### config.mk
export PLATFORM = asap7
export DESIGN_NAME = imem_loader
export DESIGN_NICKNAME = d
export VERILOG_FILES = /design/src/rtl/imem_loader.sv
export SDC_FILE = /design/constraint.sdc
export NUM_CORES = 1
export LEC_CHECK = 0
export ABC_AREA = 1
export BUFFER_PORTS_ARGS = -buffer_cell BUFx2_ASAP7_75t_R
export CAP_MARGIN = 20
export CELL_PAD_IN_SITES_DETAIL_PLACEMENT = 1
export CELL_PAD_IN_SITES_GLOBAL_PLACEMENT = 2
export CORE_MARGIN = 1
export CORE_UTILIZATION = 37
export CORNER = BC
export DETAILED_ROUTE_END_ITERATION = 16
export GPL_ROUTABILITY_DRIVEN = 0
export PLACE_DENSITY_LB_ADDON = 0.1
export SLEW_MARGIN = 20
export SYNTH_ARGS = -nofsm -noshare
export SYNTH_HDL_FRONTEND = slang
export SYNTH_SLANG_ARGS = --single-unit
### constraint.sdc
# times in ps, capacitances in fF
create_clock -name clk -period 210 [get_ports clk]
set_input_delay 52.5 -clock clk [delete_from_list [all_inputs] [get_ports clk]]
set_output_delay 52.5 -clock clk [all_outputs]
set_load 0.5 [all_outputs]
### src/rtl/imem_loader.sv
// Byte-stream instruction memory loader: assembles little-endian bytes into
// 32-bit words and issues one write strobe per completed word.
module imem_loader #(
    parameter int unsigned ADDR_W = 12
) (
    input  logic              clk,
    input  logic              rst,
    input  logic              start,
    input  logic              in_valid,
    input  logic [7:0]        in_data,
    input  logic              in_last,
    output logic              in_ready,
    output logic              wr_en,
    output logic [ADDR_W-1:0] wr_addr,
    output logic [31:0]       wr_data,
    output logic              busy,
    output logic              done,
    output logic              overflow,
    output logic [ADDR_W:0]   word_count
);

    typedef enum logic [1:0] {
        IDLE = 2'd0,
        LOAD = 2'd1,
        DONE = 2'd2
    } state_t;

    localparam logic [ADDR_W-1:0] ADDR_MAX  = '1;
    localparam logic [ADDR_W:0]   COUNT_MAX = {1'b1, {ADDR_W{1'b0}}};

    state_t              state_q, state_d;
    logic [1:0]          byte_idx_q, byte_idx_d;
    logic [ADDR_W-1:0]   word_addr_q, word_addr_d;
    logic [ADDR_W:0]     word_count_q, word_count_d;
    logic [31:0]         asm_q, asm_d;
    logic                overflow_q, overflow_d;
    logic                wr_en_q, wr_en_d;
    logic [ADDR_W-1:0]   wr_addr_q, wr_addr_d;
    logic [31:0]         wr_data_q, wr_data_d;
    logic [31:0]         merged;
    logic                hs;

    always_comb begin
        state_d      = state_q;
        byte_idx_d   = byte_idx_q;
        word_addr_d  = word_addr_q;
        word_count_d = word_count_q;
        asm_d        = asm_q;
        overflow_d   = overflow_q;
        wr_en_d      = 1'b0;
        wr_addr_d    = wr_addr_q;
        wr_data_d    = wr_data_q;

        in_ready = (state_q == LOAD);
        busy     = (state_q == LOAD);
        done     = (state_q == DONE);
        hs       = in_ready && in_valid;

        // asm_q is cleared on every completed word and on start, so bytes
        // above the current index are already zero in the merged word.
        merged = asm_q;
        merged[{byte_idx_q, 3'b000} +: 8] = in_data;

        if (start) begin
            state_d      = LOAD;
            byte_idx_d   = '0;
            word_addr_d  = '0;
            word_count_d = '0;
            asm_d        = '0;
            overflow_d   = 1'b0;
        end else if (hs) begin
            if (byte_idx_q == 2'd3 || in_last) begin
                wr_en_d    = 1'b1;
                wr_addr_d  = word_addr_q;
                wr_data_d  = merged;
                asm_d      = '0;
                byte_idx_d = '0;
                if (word_count_q != COUNT_MAX) begin
                    word_count_d = word_count_q + 1'b1;
                end
                if (word_addr_q != ADDR_MAX) begin
                    word_addr_d = word_addr_q + 1'b1;
                end
                if (in_last) begin
                    state_d = DONE;
                end else if (word_addr_q == ADDR_MAX) begin
                    state_d    = DONE;
                    overflow_d = 1'b1;
                end
            end else begin
                asm_d      = merged;
                byte_idx_d = byte_idx_q + 1'b1;
            end
        end
    end

    always_ff @(posedge clk) begin
        if (rst) begin
            state_q      <= IDLE;
            byte_idx_q   <= '0;
            word_addr_q  <= '0;
            word_count_q <= '0;
            asm_q        <= '0;
            overflow_q   <= 1'b0;
            wr_en_q      <= 1'b0;
            wr_addr_q    <= '0;
            wr_data_q    <= '0;
        end else begin
            state_q      <= state_d;
            byte_idx_q   <= byte_idx_d;
            word_addr_q  <= word_addr_d;
            word_count_q <= word_count_d;
            asm_q        <= asm_d;
            overflow_q   <= overflow_d;
            wr_en_q      <= wr_en_d;
            wr_addr_q    <= wr_addr_d;
            wr_data_q    <= wr_data_d;
        end
    end

    assign wr_en      = wr_en_q;
    assign wr_addr    = wr_addr_q;
    assign wr_data    = wr_data_q;
    assign overflow   = overflow_q;
    assign word_count = word_count_q;

endmodule

; Word level (Yosys, flattened, before mapping)
; Index checks and enable logic that the tools add are counted.
[totals]
reg_bits = 107
elab_cells = 48
in_bits = 13
out_inout_bits = 62
[op_classes]
add_sub_neg = 4
n_shift = 2
n_reduce_logical = 14
bitwise = 3
eq_ne = 6
mux = 9
[ops]
columns = operator, n
row1 = 32-bit bitwise mux, 1
row2 = 32-bit two-way mux, 1
row3 = 8-bit by 7-bit variable shift with 32-bit output (first input constant), 1
row4 = 8-bit by 7-bit variable part select with 32-bit output, 1
row5 = 3-bit AND reduction, 5
row6 = 13-bit by 1-bit adder with 13-bit output (second input constant), 1
row7 = 13-bit != test (second input constant), 1
row8 = 12-bit by 1-bit adder with 12-bit output (second input constant), 1
row9 = 12-bit == test (second input constant), 1
row10 = 12-bit != test (second input constant), 1
row11 = 5-bit negator with 7-bit output, 1
row12 = 2-bit two-way mux, 3
row13 = 2-bit nonzero test, 3
row14 = 2-bit == test (second input constant), 2
row15 = 1-bit two-way mux, 4
row16 = 4-bit AND reduction, 1
row17 = 1-bit inverter, 3
row18 = 3-bit nonzero test, 1
row19 = 3-bit OR reduction, 1
row20 = 2-bit by 1-bit adder with 2-bit output (second input constant), 1
row21 = 2-bit by 1-bit == test with 1-bit output (second input constant), 1
row22 = 2-bit OR reduction, 1
row23 = 1-bit logical AND, 1
row24 = 1-bit logical OR, 1

; Depth between registers and ports, before layout
; Gate-level depths: netlist of run 1.
[logic_depth]
ltp_word = 6
ltp_mapped = 10
ltp_nobuf = 9

; Least setup slack after synthesis of run 1
; OpenSTA, ideal clock, no wires.
[synth_path]
kind = register to register
startpoint = reg byte_idx_q[0]
endpoint = reg wr_data_q[19], in the netlist wr_data[19]
arrival_time_ps = 182.1
path_slack_ps = 13.0
n_path_buf = 1
synth_period_minus_slack_ps = 197.0
stages_incl_launch_ff = 9
setup_ps = 14.9
required_time_ps = 195.1
cell_sequence = DFFHQNx1 -> NOR2x2 -> INVx2 -> NAND2x2 -> NAND2x2 -> NOR2x2 -> BUFx2 -> AO21x1 -> AOI21x1
[synth_between]
elab_chain_len = 3
word_cells_on_any_way = 7
cone_classes = add/sub: 1 / eq/ne: 1 / shift: 2 / mux: 1 / reduce/logical: 2
[synth_rtl]
columns = element, line_no
row1 = "start, declared", 32  ; logic [1:0] byte_idx_q, byte_idx_d;
row2 = "start signal, assigned", 110  ; byte_idx_q <= byte_idx_d;
row3 = 5-bit negator with 7-bit output / 2-bit == test (equally long branches), "62, 72"
row4 = 8-bit by 7-bit variable part select with 32-bit output (tied with other cells), 62  ; merged[{byte_idx_q, 3'b000} +: 8] = in_data;
row5 = 32-bit bitwise mux / 3-bit AND reduction (equally long branches), n/a
row6 = "end signal, assigned", 117  ; wr_data_q <= wr_data_d;
row7 = "end, declared", 39  ; logic [31:0] wr_data_q, wr_data_d;
; Several ways; a longest one is shown, not always the timed one.
; A chain may end at the register's enable or synchronous reset.

; Worst setup path after layout of run 1
[layout_path]
startpoint = reg state_q[1]
endpoint = out busy
[layout_between]
elab_chain_len = 1
[layout_rtl]
columns = element, line_no
row1 = "start, declared", 31  ; state_t state_q, state_d;
row2 = "start signal, assigned", 109  ; state_q <= state_d;
row3 = 2-bit by 1-bit == test with 1-bit output, 55  ; busy = (state_q == LOAD);
row4 = "end, declared", 16  ; output logic busy,
; Every way passes these cells.

==> flow_summary.yaml, run 1 <==
logic_synthesis:
  syn_nets: 666
  ys_top_cells_by_count: "125 x INVx1, 107 x DFFHQNx1, 94 x AO21x1"
  synth_area_um2: 77.3
  netlist_instances: 653
  synth_area_per_cell_um2: 0.118
  synth_comb_area_leader: "compound AO/OA/AOI/OAI gates"
  async_flop_share_pct: 0
  synth_area_leaders: "DFFHQNx1 40%, AO21x1 11%, AOI21x1 10%"
  synth-simple-area-share_pct: 19.8
  synth_xor_area_share_pct: 1.04
  yosysSeqAreaShare_pct: 40.4
  synth_cell_types: 23
  synth_top_area_cell: "DFFHQNx1"
  ys_ff_latch: 107
  synth-compound-area-share_pct: 28.0
  synth_top_area_share_pct: 40.4
  synth_ff_type: "DFFHQNx1"
  yosys.cell_count.top_type: "INVx1"
  synthAdderAreaFrac_pct: 0
  synth_warnings: 1
cts:
  htreeDepth: 3
  clkLatencyLatePin_ps: 52
  cts_buffers: 9
  clockRootBuffer: "BUFx4"
  cts.sinks: 107
  cts_tree: "built"
  cts_setup_buffers: 0
  hold_buffers: 0
  cts_resized: 0
  path_clk_slew_ps: 25
  clk_path_buf_depth: 2
critical_path:
  critPathSlowestCell: "DFFHQNx1"
  path_max_fanout: 4
  max_stage_delay_ps: 49
  crit_path_end: "busy"
  worstSetupStartpointType: "flop"
  reg2regPathDepth: 7
  crit_start: "state_q[1]"
  cp_cell_sequence: "INVx1 -> NOR2x1 -> BUFx2"
  worst-r2r-setup-slack_ps: 15
  r2r-end: "asm_q[17]"
  critPathRequiredTime_ps: 158
  crit_type: "flop to primary output"
  critPathCaptureType: "primary output"
  r2r-start: "byte_idx_q[1]"
  arrival_ps: 143
routing:
  drtAntennaViolNets: 0
  m4_length_um: 76
  routed.top_layer: "M5"
  first_pass_iters: 3
  vias: 5274
  first_iter_violations: 101
  drt-m2-wl_um: 673
  drc: 0
  wirelength_mm: 1.62
  wl_m3_um: 806
  wire_per_inst_um: 1.92
  vias_per_cell: 6.27
sta:
  worst_pin_slew_ps: 78.7
  final_max_slew_viol_count: 0
  fin_tns_setup_ps: 0
  skew_ps: 4.50
  rsz0062_at_grt: "no"
  slew_headroom_pct: 75.4
  post-route-min-period_ps: 196
  fin_crit_sh_pct: 93.1
  setup_violations: 0
  hold_viol: 0
  timing.fmax_mhz: 5110
final_layout:
  final_core_util_pct: 42.6
  instances_no_fill: 841
  area_growth_pct: 13.7
  nets: 743
  diodes: 0
  drive_above_1_share_pct: 27.5
global_routing:
  grt_pass1_wl_mm: 2.60
  gr-total-overflow: 0
  gr-usage-all-layers_pct: 7.56
  grt_pass1_vias: 5503
  grt_max_degree: 47
placement:
  hpwl_mm: 1.19
  port-buffer-count: 74
  dp.cells: 825
floorplanning:
  die_h_um: 16.5
  dieArea_um2: 271
  initial_core_util_pct: 37.5
  core_um2: 206
  ios: 75
  num_rows: 53
  die_w_um: 16.5
power:
  p_leak_nw: 55.1
  p_total_mw: 1.42
  p_per_area_nw_per_um2: 16100
  ir_worst_vdd_mv: 4.19
worst_hold_path:
  hp-class: "input port to flop"
status:
  outcome: "completed"
job:
  max_cap_viol_count: 0
-- report_power, final --
| group | switching [mW] | internal (mW) |
|---|---|---|
| sequential | 0.00865 | 0.778 |
| clock | 0.301 | 0.193 |
| combinational | 0.0765 | 0.0582 |
| total | 0.386 | 1.03 |
-- cell families after synthesis --
logic type,after synthesis
AO/OA/AOI/OAI,214
XOR/XNOR,5
buffers and inverters,161
flip-flops,107
AND/OR/NAND/NOR,166
-- worst max-delay path: cells and delay by family, from the launching register on --
kind / cells / cell delay, ps
DFF: 1 / 49
buffers and inverters: 2 / 30
and+or+nand+nor: 1 / 14
-- metal layers --
metal | up-vias | GRT usage (%)
M1 | 2201 | -
M2 | 2861 | 16.3
M3 | 153 | 16.1
M4 | 59 | 1.84
M5 | 0 | 2.38
M6 | 0 | 0
M7 | - | 0
-- cells in the final DEF (no fill, tap or decap), drive strengths merged --
master | synthesis | final
NAND2 | 41 | 41
INV | 127 | 133
XOR2 | 5 | 5
OR4 | 1 | 1
OAI22 | 1 | 1
NOR2 | 64 | 64
NOR3 | 2 | 2
AOI21 | 66 | 66
OAI21 | 11 | 11
AO21 | 94 | 94
OA21 | 41 | 41
DFFHQN | 107 | 107
AND2 | 33 | 33
AND4 | 1 | 1
BUF | 34 | 110
AND3 | 19 | 19
OA211 | 1 | 1
NAND3 | 5 | 5
-- through the flow --
stage / worst slack (ps) / hold WS (ps) / area, um^2
global route: 6.89 / 17.1 / 87.9
detailed placement: 10.1 / 36.4 / 85.9
floorplan: 13.0 / 35.1 / 77.3
finish: 14.4 / 20.1 / 87.9
global placement: 11.3 / 35.9 / 85.9
CTS: 10.9 / 17.9 / 87.9
-- final cells by class --
cell class	count	area, um^2
clock buffer	10	1.36
clock inverter	6	0.656
fill	1394	118
inverter	127	5.58
multi-input combinational	385	37.7
sequential	107	31.2
tap	106	3.09
timing repair buffer	100	8.25
-- how the worst min path moves through the flow --
| stage | start | endpoint | slack (ps) | cells after the start |
|---|---|---|---|---|
| 6_report | in_last | overflow | 20 | 3 |
| 5_1_grt | in_last | overflow | 17 | 3 |
| 4_1_cts | in_last | overflow | 18 | 3 |
| 3_5_place_dp | wr_data[19] | wr_data[19] | 36 | 1 |
| 3_3_place_gp | wr_data[27] | wr_data[27] | 36 | 1 |
| 2_1_floorplan | wr_addr[10] | wr_addr[10] | 35 | 1 |
-- flip-flops by register name (all words and copies together) (netlist names), 2 cells and up --
name	flops
wr_addr	12
wr_data	32
state_q	2
word_addr_q	12
asm_q	32
byte_idx_q	2
word_count	13
Power figures use the tool's default switching activity.
==> run 2, diff against run 1 <==
ABC_AREA = unset   (was 1)
ABC_CLOCK_PERIOD_IN_PS = 210   (was unset)
CORE_UTILIZATION = 38   (was 37)
==> flow_summary.yaml, run 2 <==
power:
  ir_worst_vdd_mv: 3.90
  power.sequential.fraction_pct: 58.6
  p_leak_nw: 54.3
  p_sw_uw: 322
  sw_frac_of_total_pct: 24.1
  p_per_area_nw_per_um2: 16300
  power_frac_clock_pct: 33.7
  p_comb_share_pct: 7.7
  p_int_mw: 1.01
floorplanning:
  initial_core_util_pct: 38.5
  die_h_um: 15.6
  ios: 75
  num_rows: 50
  die_w_um: 15.6
  core_um2: 183
  dieArea_um2: 244
logic_synthesis:
  synth_top_area_share_pct: 44.3
  synth_area_um2: 70.4
  synth_ff_type: "DFFHQNx1"
  synth_warnings: 1
  ys_top_cells_by_count: "107 x DFFHQNx1, 101 x INVx1, 52 x OA211x2"
  yosys.cell_count.top_type: "DFFHQNx1"
  syn_nets: 561
  ys_ff_latch: 107
  synth_area_leaders: "DFFHQNx1 44%, OA211x2 8.6%, INVx1 6.3%"
  async_flop_share_pct: 0
  netlist_instances: 548
  yosysSeqAreaShare_pct: 44.3
  synth_cell_types: 31
  synth_area_per_cell_um2: 0.129
  synth_top_area_cell: "DFFHQNx1"
final_layout:
  fillCellCount: 1237
  area_growth_pct: 16.7
  drive_above_1_share_pct: 35.8
  nets: 654
  instances_no_fill: 745
  final_common_cell: "DFFHQNx1"
  diodes: 0
  final_cell_mix: "107 x DFFHQNx1, 101 x INVx1, 75 x BUFx2, 52 x OA211x2, 39 x AO21x1"
cts:
  cts.sinks: 107
  cts_resized: 0
  hold_buffers: 0
  clkLatencyLatePin_ps: 50
  cts_buffers: 9
  clk_path_buf_depth: 2
  htreeDepth: 3
  clockRootBuffer: "BUFx4"
  cts_tree: "built"
  path_clk_slew_ps: 22
  cts_setup_buffers: 0
global_routing:
  grt_max_degree: 31
  gr-usage-all-layers_pct: 7.62
  grt_pass1_vias: 4938
  gr-total-overflow: 0
  grt_pass1_wl_mm: 2.41
placement:
  dp.cells: 730
  port-buffer-count: 74
  hpwl_mm: 1.08
sta:
  fin_crit_sh_pct: 96.3
  rsz0062_at_grt: "no"
  post-route-min-period_ps: 202
  skew_ps: 3.59
  fin_tns_setup_ps: 0
  hold_viol: 0
  slew_headroom_pct: 75.3
  timing.fmax_mhz: 4940
  setup_violations: 0
  worst_pin_slew_ps: 79.0
  final_max_slew_viol_count: 0
worst_hold_path:
  holdPathStages: 2
  hp-class: "input port to flop"
  min_from: "rst"
  hold_end: "wr_data[1]"
job:
  max_cap_viol_count: 0
critical_path:
  crit_type: "flop to flop"
  r2r-start: "word_count[2]"
  worst-r2r-setup-slack_ps: 8
  r2r-end: "word_count[9]"
  worstSetupStartpointType: "flop"
  critPathRequiredTime_ps: 258
  critPathCaptureType: "flop"
  arrival_ps: 251
  path_max_fanout: 9
  reg2regPathDepth: 6
routing:
  vias: 5014
  first_iter_violations: 137
  vias_per_cell: 6.73
  wirelength_mm: 1.50
  first_pass_iters: 4
  drtAntennaViolNets: 0
  drc: 0
  wire_per_inst_um: 2.01
status:
  outcome: "completed"
-- run 2: critical path: stages, from the launching register on --
cell and delay (ps):
DFFHQNx1 41, OR3x1 29, OR4x1 30, OR5x1 37
BUFx6f 19, OA211x2 23, AO21x2 18
-- run 2: worst max path at each step --
| stage | startpoint | to | slack (ps) | cells after the start |
|---|---|---|---|---|
| after floorplan | word_count[0] | word_count[12] | 1 | 6 |
| after global placement | in_valid | word_addr_q[8] | 4 | 7 |
| after detailed placement | in_valid | word_addr_q[6] | 3 | 7 |
| after CTS | word_count[2] | word_count[9] | 9 | 6 |
| after global routing | word_count[2] | word_count[9] | 5 | 6 |
| final | word_count[2] | word_count[9] | 8 | 6 |
-- run 2: power groups by stage --
stage | logic [mW] | registers, mW | clock network (mW)
after global placement | 0.103 | 0.814 | 0
after CTS | 0.104 | 0.783 | 0.460
after detailed placement | 0.104 | 0.814 | 0
after floorplan | 0.0660 | 0.814 | 0
final | 0.103 | 0.782 | 0.451
after global routing | 0.109 | 0.783 | 0.480
-- run 2: layout make-up --
type	instances	area, um^2	area share, %
multi-input cells	307	32.3	39.3
flip-flops and latches	107	31.2	38.0
repair buffers	115	9.39	11.4
inverters	101	4.42	5.37
well taps	100	2.92	3.55
clock buffers	13	1.57	1.92
clock inverters	2	0.394	0.479
-- run 2: stage by stage --
| stage | hold WS [ps] | power [mW] | area (um^2) | setup WS (ps) | util, % |
|---|---|---|---|---|---|
| 5_1_grt | 9.56 | 1.37 | 82.2 | 5.05 | 44.9 |
| 4_1_cts | 10.6 | 1.35 | 82.2 | 9.13 | 44.9 |
| 3_3_place_gp | 36.1 | 0.917 | 80.2 | 4.42 | 43.8 |
| 3_5_place_dp | 36.4 | 0.918 | 80.2 | 2.99 | 43.8 |
| 6_report | 12.6 | 1.34 | 82.2 | 7.71 | 44.9 |
| 2_1_floorplan | 35.1 | 0.880 | 70.4 | 1.41 | - |
-- run 2: cells by family after synthesis --
group | synth area share (%)
AO/OA/AOI/OAI | 26.2
XOR/XNOR | 0.932
buffers and inverters | 9.81
flip-flops | 44.3
AND/OR/NAND/NOR | 18.7
-- run 2: metal layers --
metal	up-vias	wire length (um)	GRT usage, %
M4	55	71	1.80
M6	0	0	0
M2	2743	677	18.3
M3	175	691	14.3
M5	0	58	2.91
M1	2041	-	-
M7	-	0	0
==> run 3, diff against run 2 <==
CORE_UTILIZATION = 34   (was 38)
==> flow_summary.yaml, run 3 (synthesis gave the netlist of run 2 again) <==
cts:
  cts_tree: "built"
  htreeDepth: 3
  clkLatencyLatePin_ps: 51
  clockRootBuffer: "BUFx4"
  hold_buffers: 0
  cts_setup_buffers: 0
  cts_resized: 0
  clk_path_buf_depth: 2
  cts.sinks: 107
  path_clk_slew_ps: 25
  cts_buffers: 9
final_layout:
  finalInstanceArea_um2: 83.2
  drive_above_1_share_pct: 35.7
  fillCellCount: 1292
  final_cell_mix: "107 x DFFHQNx1, 101 x INVx1, 74 x BUFx2, 52 x OA211x2, 39 x AO21x1"
  diodes: 0
  final_common_cell: "DFFHQNx1"
  final_core_util_pct: 40.5
  area_growth_pct: 18.2
  nets: 652
  instances_no_fill: 750
power:
  p_per_area_nw_per_um2: 18100
  ir_worst_vdd_mv: 6.15
  p_leak_nw: 55.2
routing:
  wirelength_mm: 1.55
  drc: 0
  vias_per_cell: 6.73
  first_iter_violations: 106
  drtAntennaViolNets: 0
  first_pass_iters: 4
  wire_per_inst_um: 2.07
  vias: 5048
floorplanning:
  die_h_um: 16.4
  dieArea_um2: 269
  ios: 75
  num_rows: 53
  initial_core_util_pct: 34.3
  die_w_um: 16.4
  core_um2: 206
placement:
  port-buffer-count: 74
  hpwl_mm: 1.10
  place_area_um2: 80.2
  dp.cells: 734
sta:
  rsz0062_at_grt: "no"
  post-route-min-period_ps: 202
  timing.fmax_mhz: 4950
  skew_ps: 4.15
  hold_viol: 0
  fin_crit_sh_pct: 96.1
  fin_tns_setup_ps: 0
  slew_headroom_pct: 75.0
  final_max_slew_viol_count: 0
  setup_violations: 0
  worst_pin_slew_ps: 80.1
status:
  outcome: "completed"
global_routing:
  gr-total-overflow: 0
  gr-usage-all-layers_pct: 7.10
  grt_max_degree: 35
  grt_pass1_vias: 4964
  grt_pass1_wl_mm: 2.45
job:
  max_cap_viol_count: 0
critical_path:
  arrival_ps: 253
  crit_type: "flop to flop"
  critPathRequiredTime_ps: 261
  critPathCaptureType: "flop"
  path_max_fanout: 9
  worstSetupStartpointType: "flop"
worst_hold_path:
  hp-class: "input port to flop"
run 3: changes by cell type in the layout (fill, tap and decap cells not counted):
cell / change
BUFx12: -1
BUFx3: -2
BUFx2: -1
BUFx24: +3
BUFx4f: -1
INVx6: +1
run 3: cell type report:
class                      instances  area, um^2  area share [%]
timing repair buffer             113        9.21            11.1
clock buffer                      13        2.46            2.96
tap                              106        3.09            3.71
clock inverter                     3       0.510           0.613
sequential                       107        31.2            37.5
multi-input combinational        307        32.3            38.8
inverter                         101        4.42            5.31
run 3: where the power goes:
group	switching (mW)	internal, mW	leakage (nW)
clock	0.281	0.337	2.52
combinational	0.0582	0.0439	35.1
sequential	0.00503	0.778	17.6
total	0.345	1.16	55.2
run 3: final timing paths:
check	start	end	slack [ps]	depth (start not counted)
setup / recovery	word_count[1]	word_count[9]	8	6
hold / removal	rst	wr_data[2]	11	2
setup reg to reg	word_count[1]	word_count[9]	8	6
hold reg to reg	asm_q[27]	asm_q[27]	37	1
run 3: layer usage:
metal,vias up,GRT usage (%),wire length (um)
M7,-,0,0
M6,0,0,0
M5,0,2.50,55
M4,53,1.46,81
M3,184,13.4,707
M2,2772,17.4,707
M1,2039,-,-
run 3: worst max-delay path: stages (launching register included):
cell      delay, ps
DFFHQNx1         42
OR3x1            29
OR4x1            30
OR5x1            37
BUFx6f           19
OA211x2          24
AO21x2           18
run 3: through the flow:
stage	hold WS [ps]	setup slack [ps]	total power, mW
2_1_floorplan	35.1	1.41	0.880
3_3_place_gp	36.1	3.69	0.917
3_5_place_dp	36.2	2.76	0.918
4_1_cts	9.79	9.18	1.52
5_1_grt	10.7	3.32	1.54
6_report	11.0	8.17	1.50
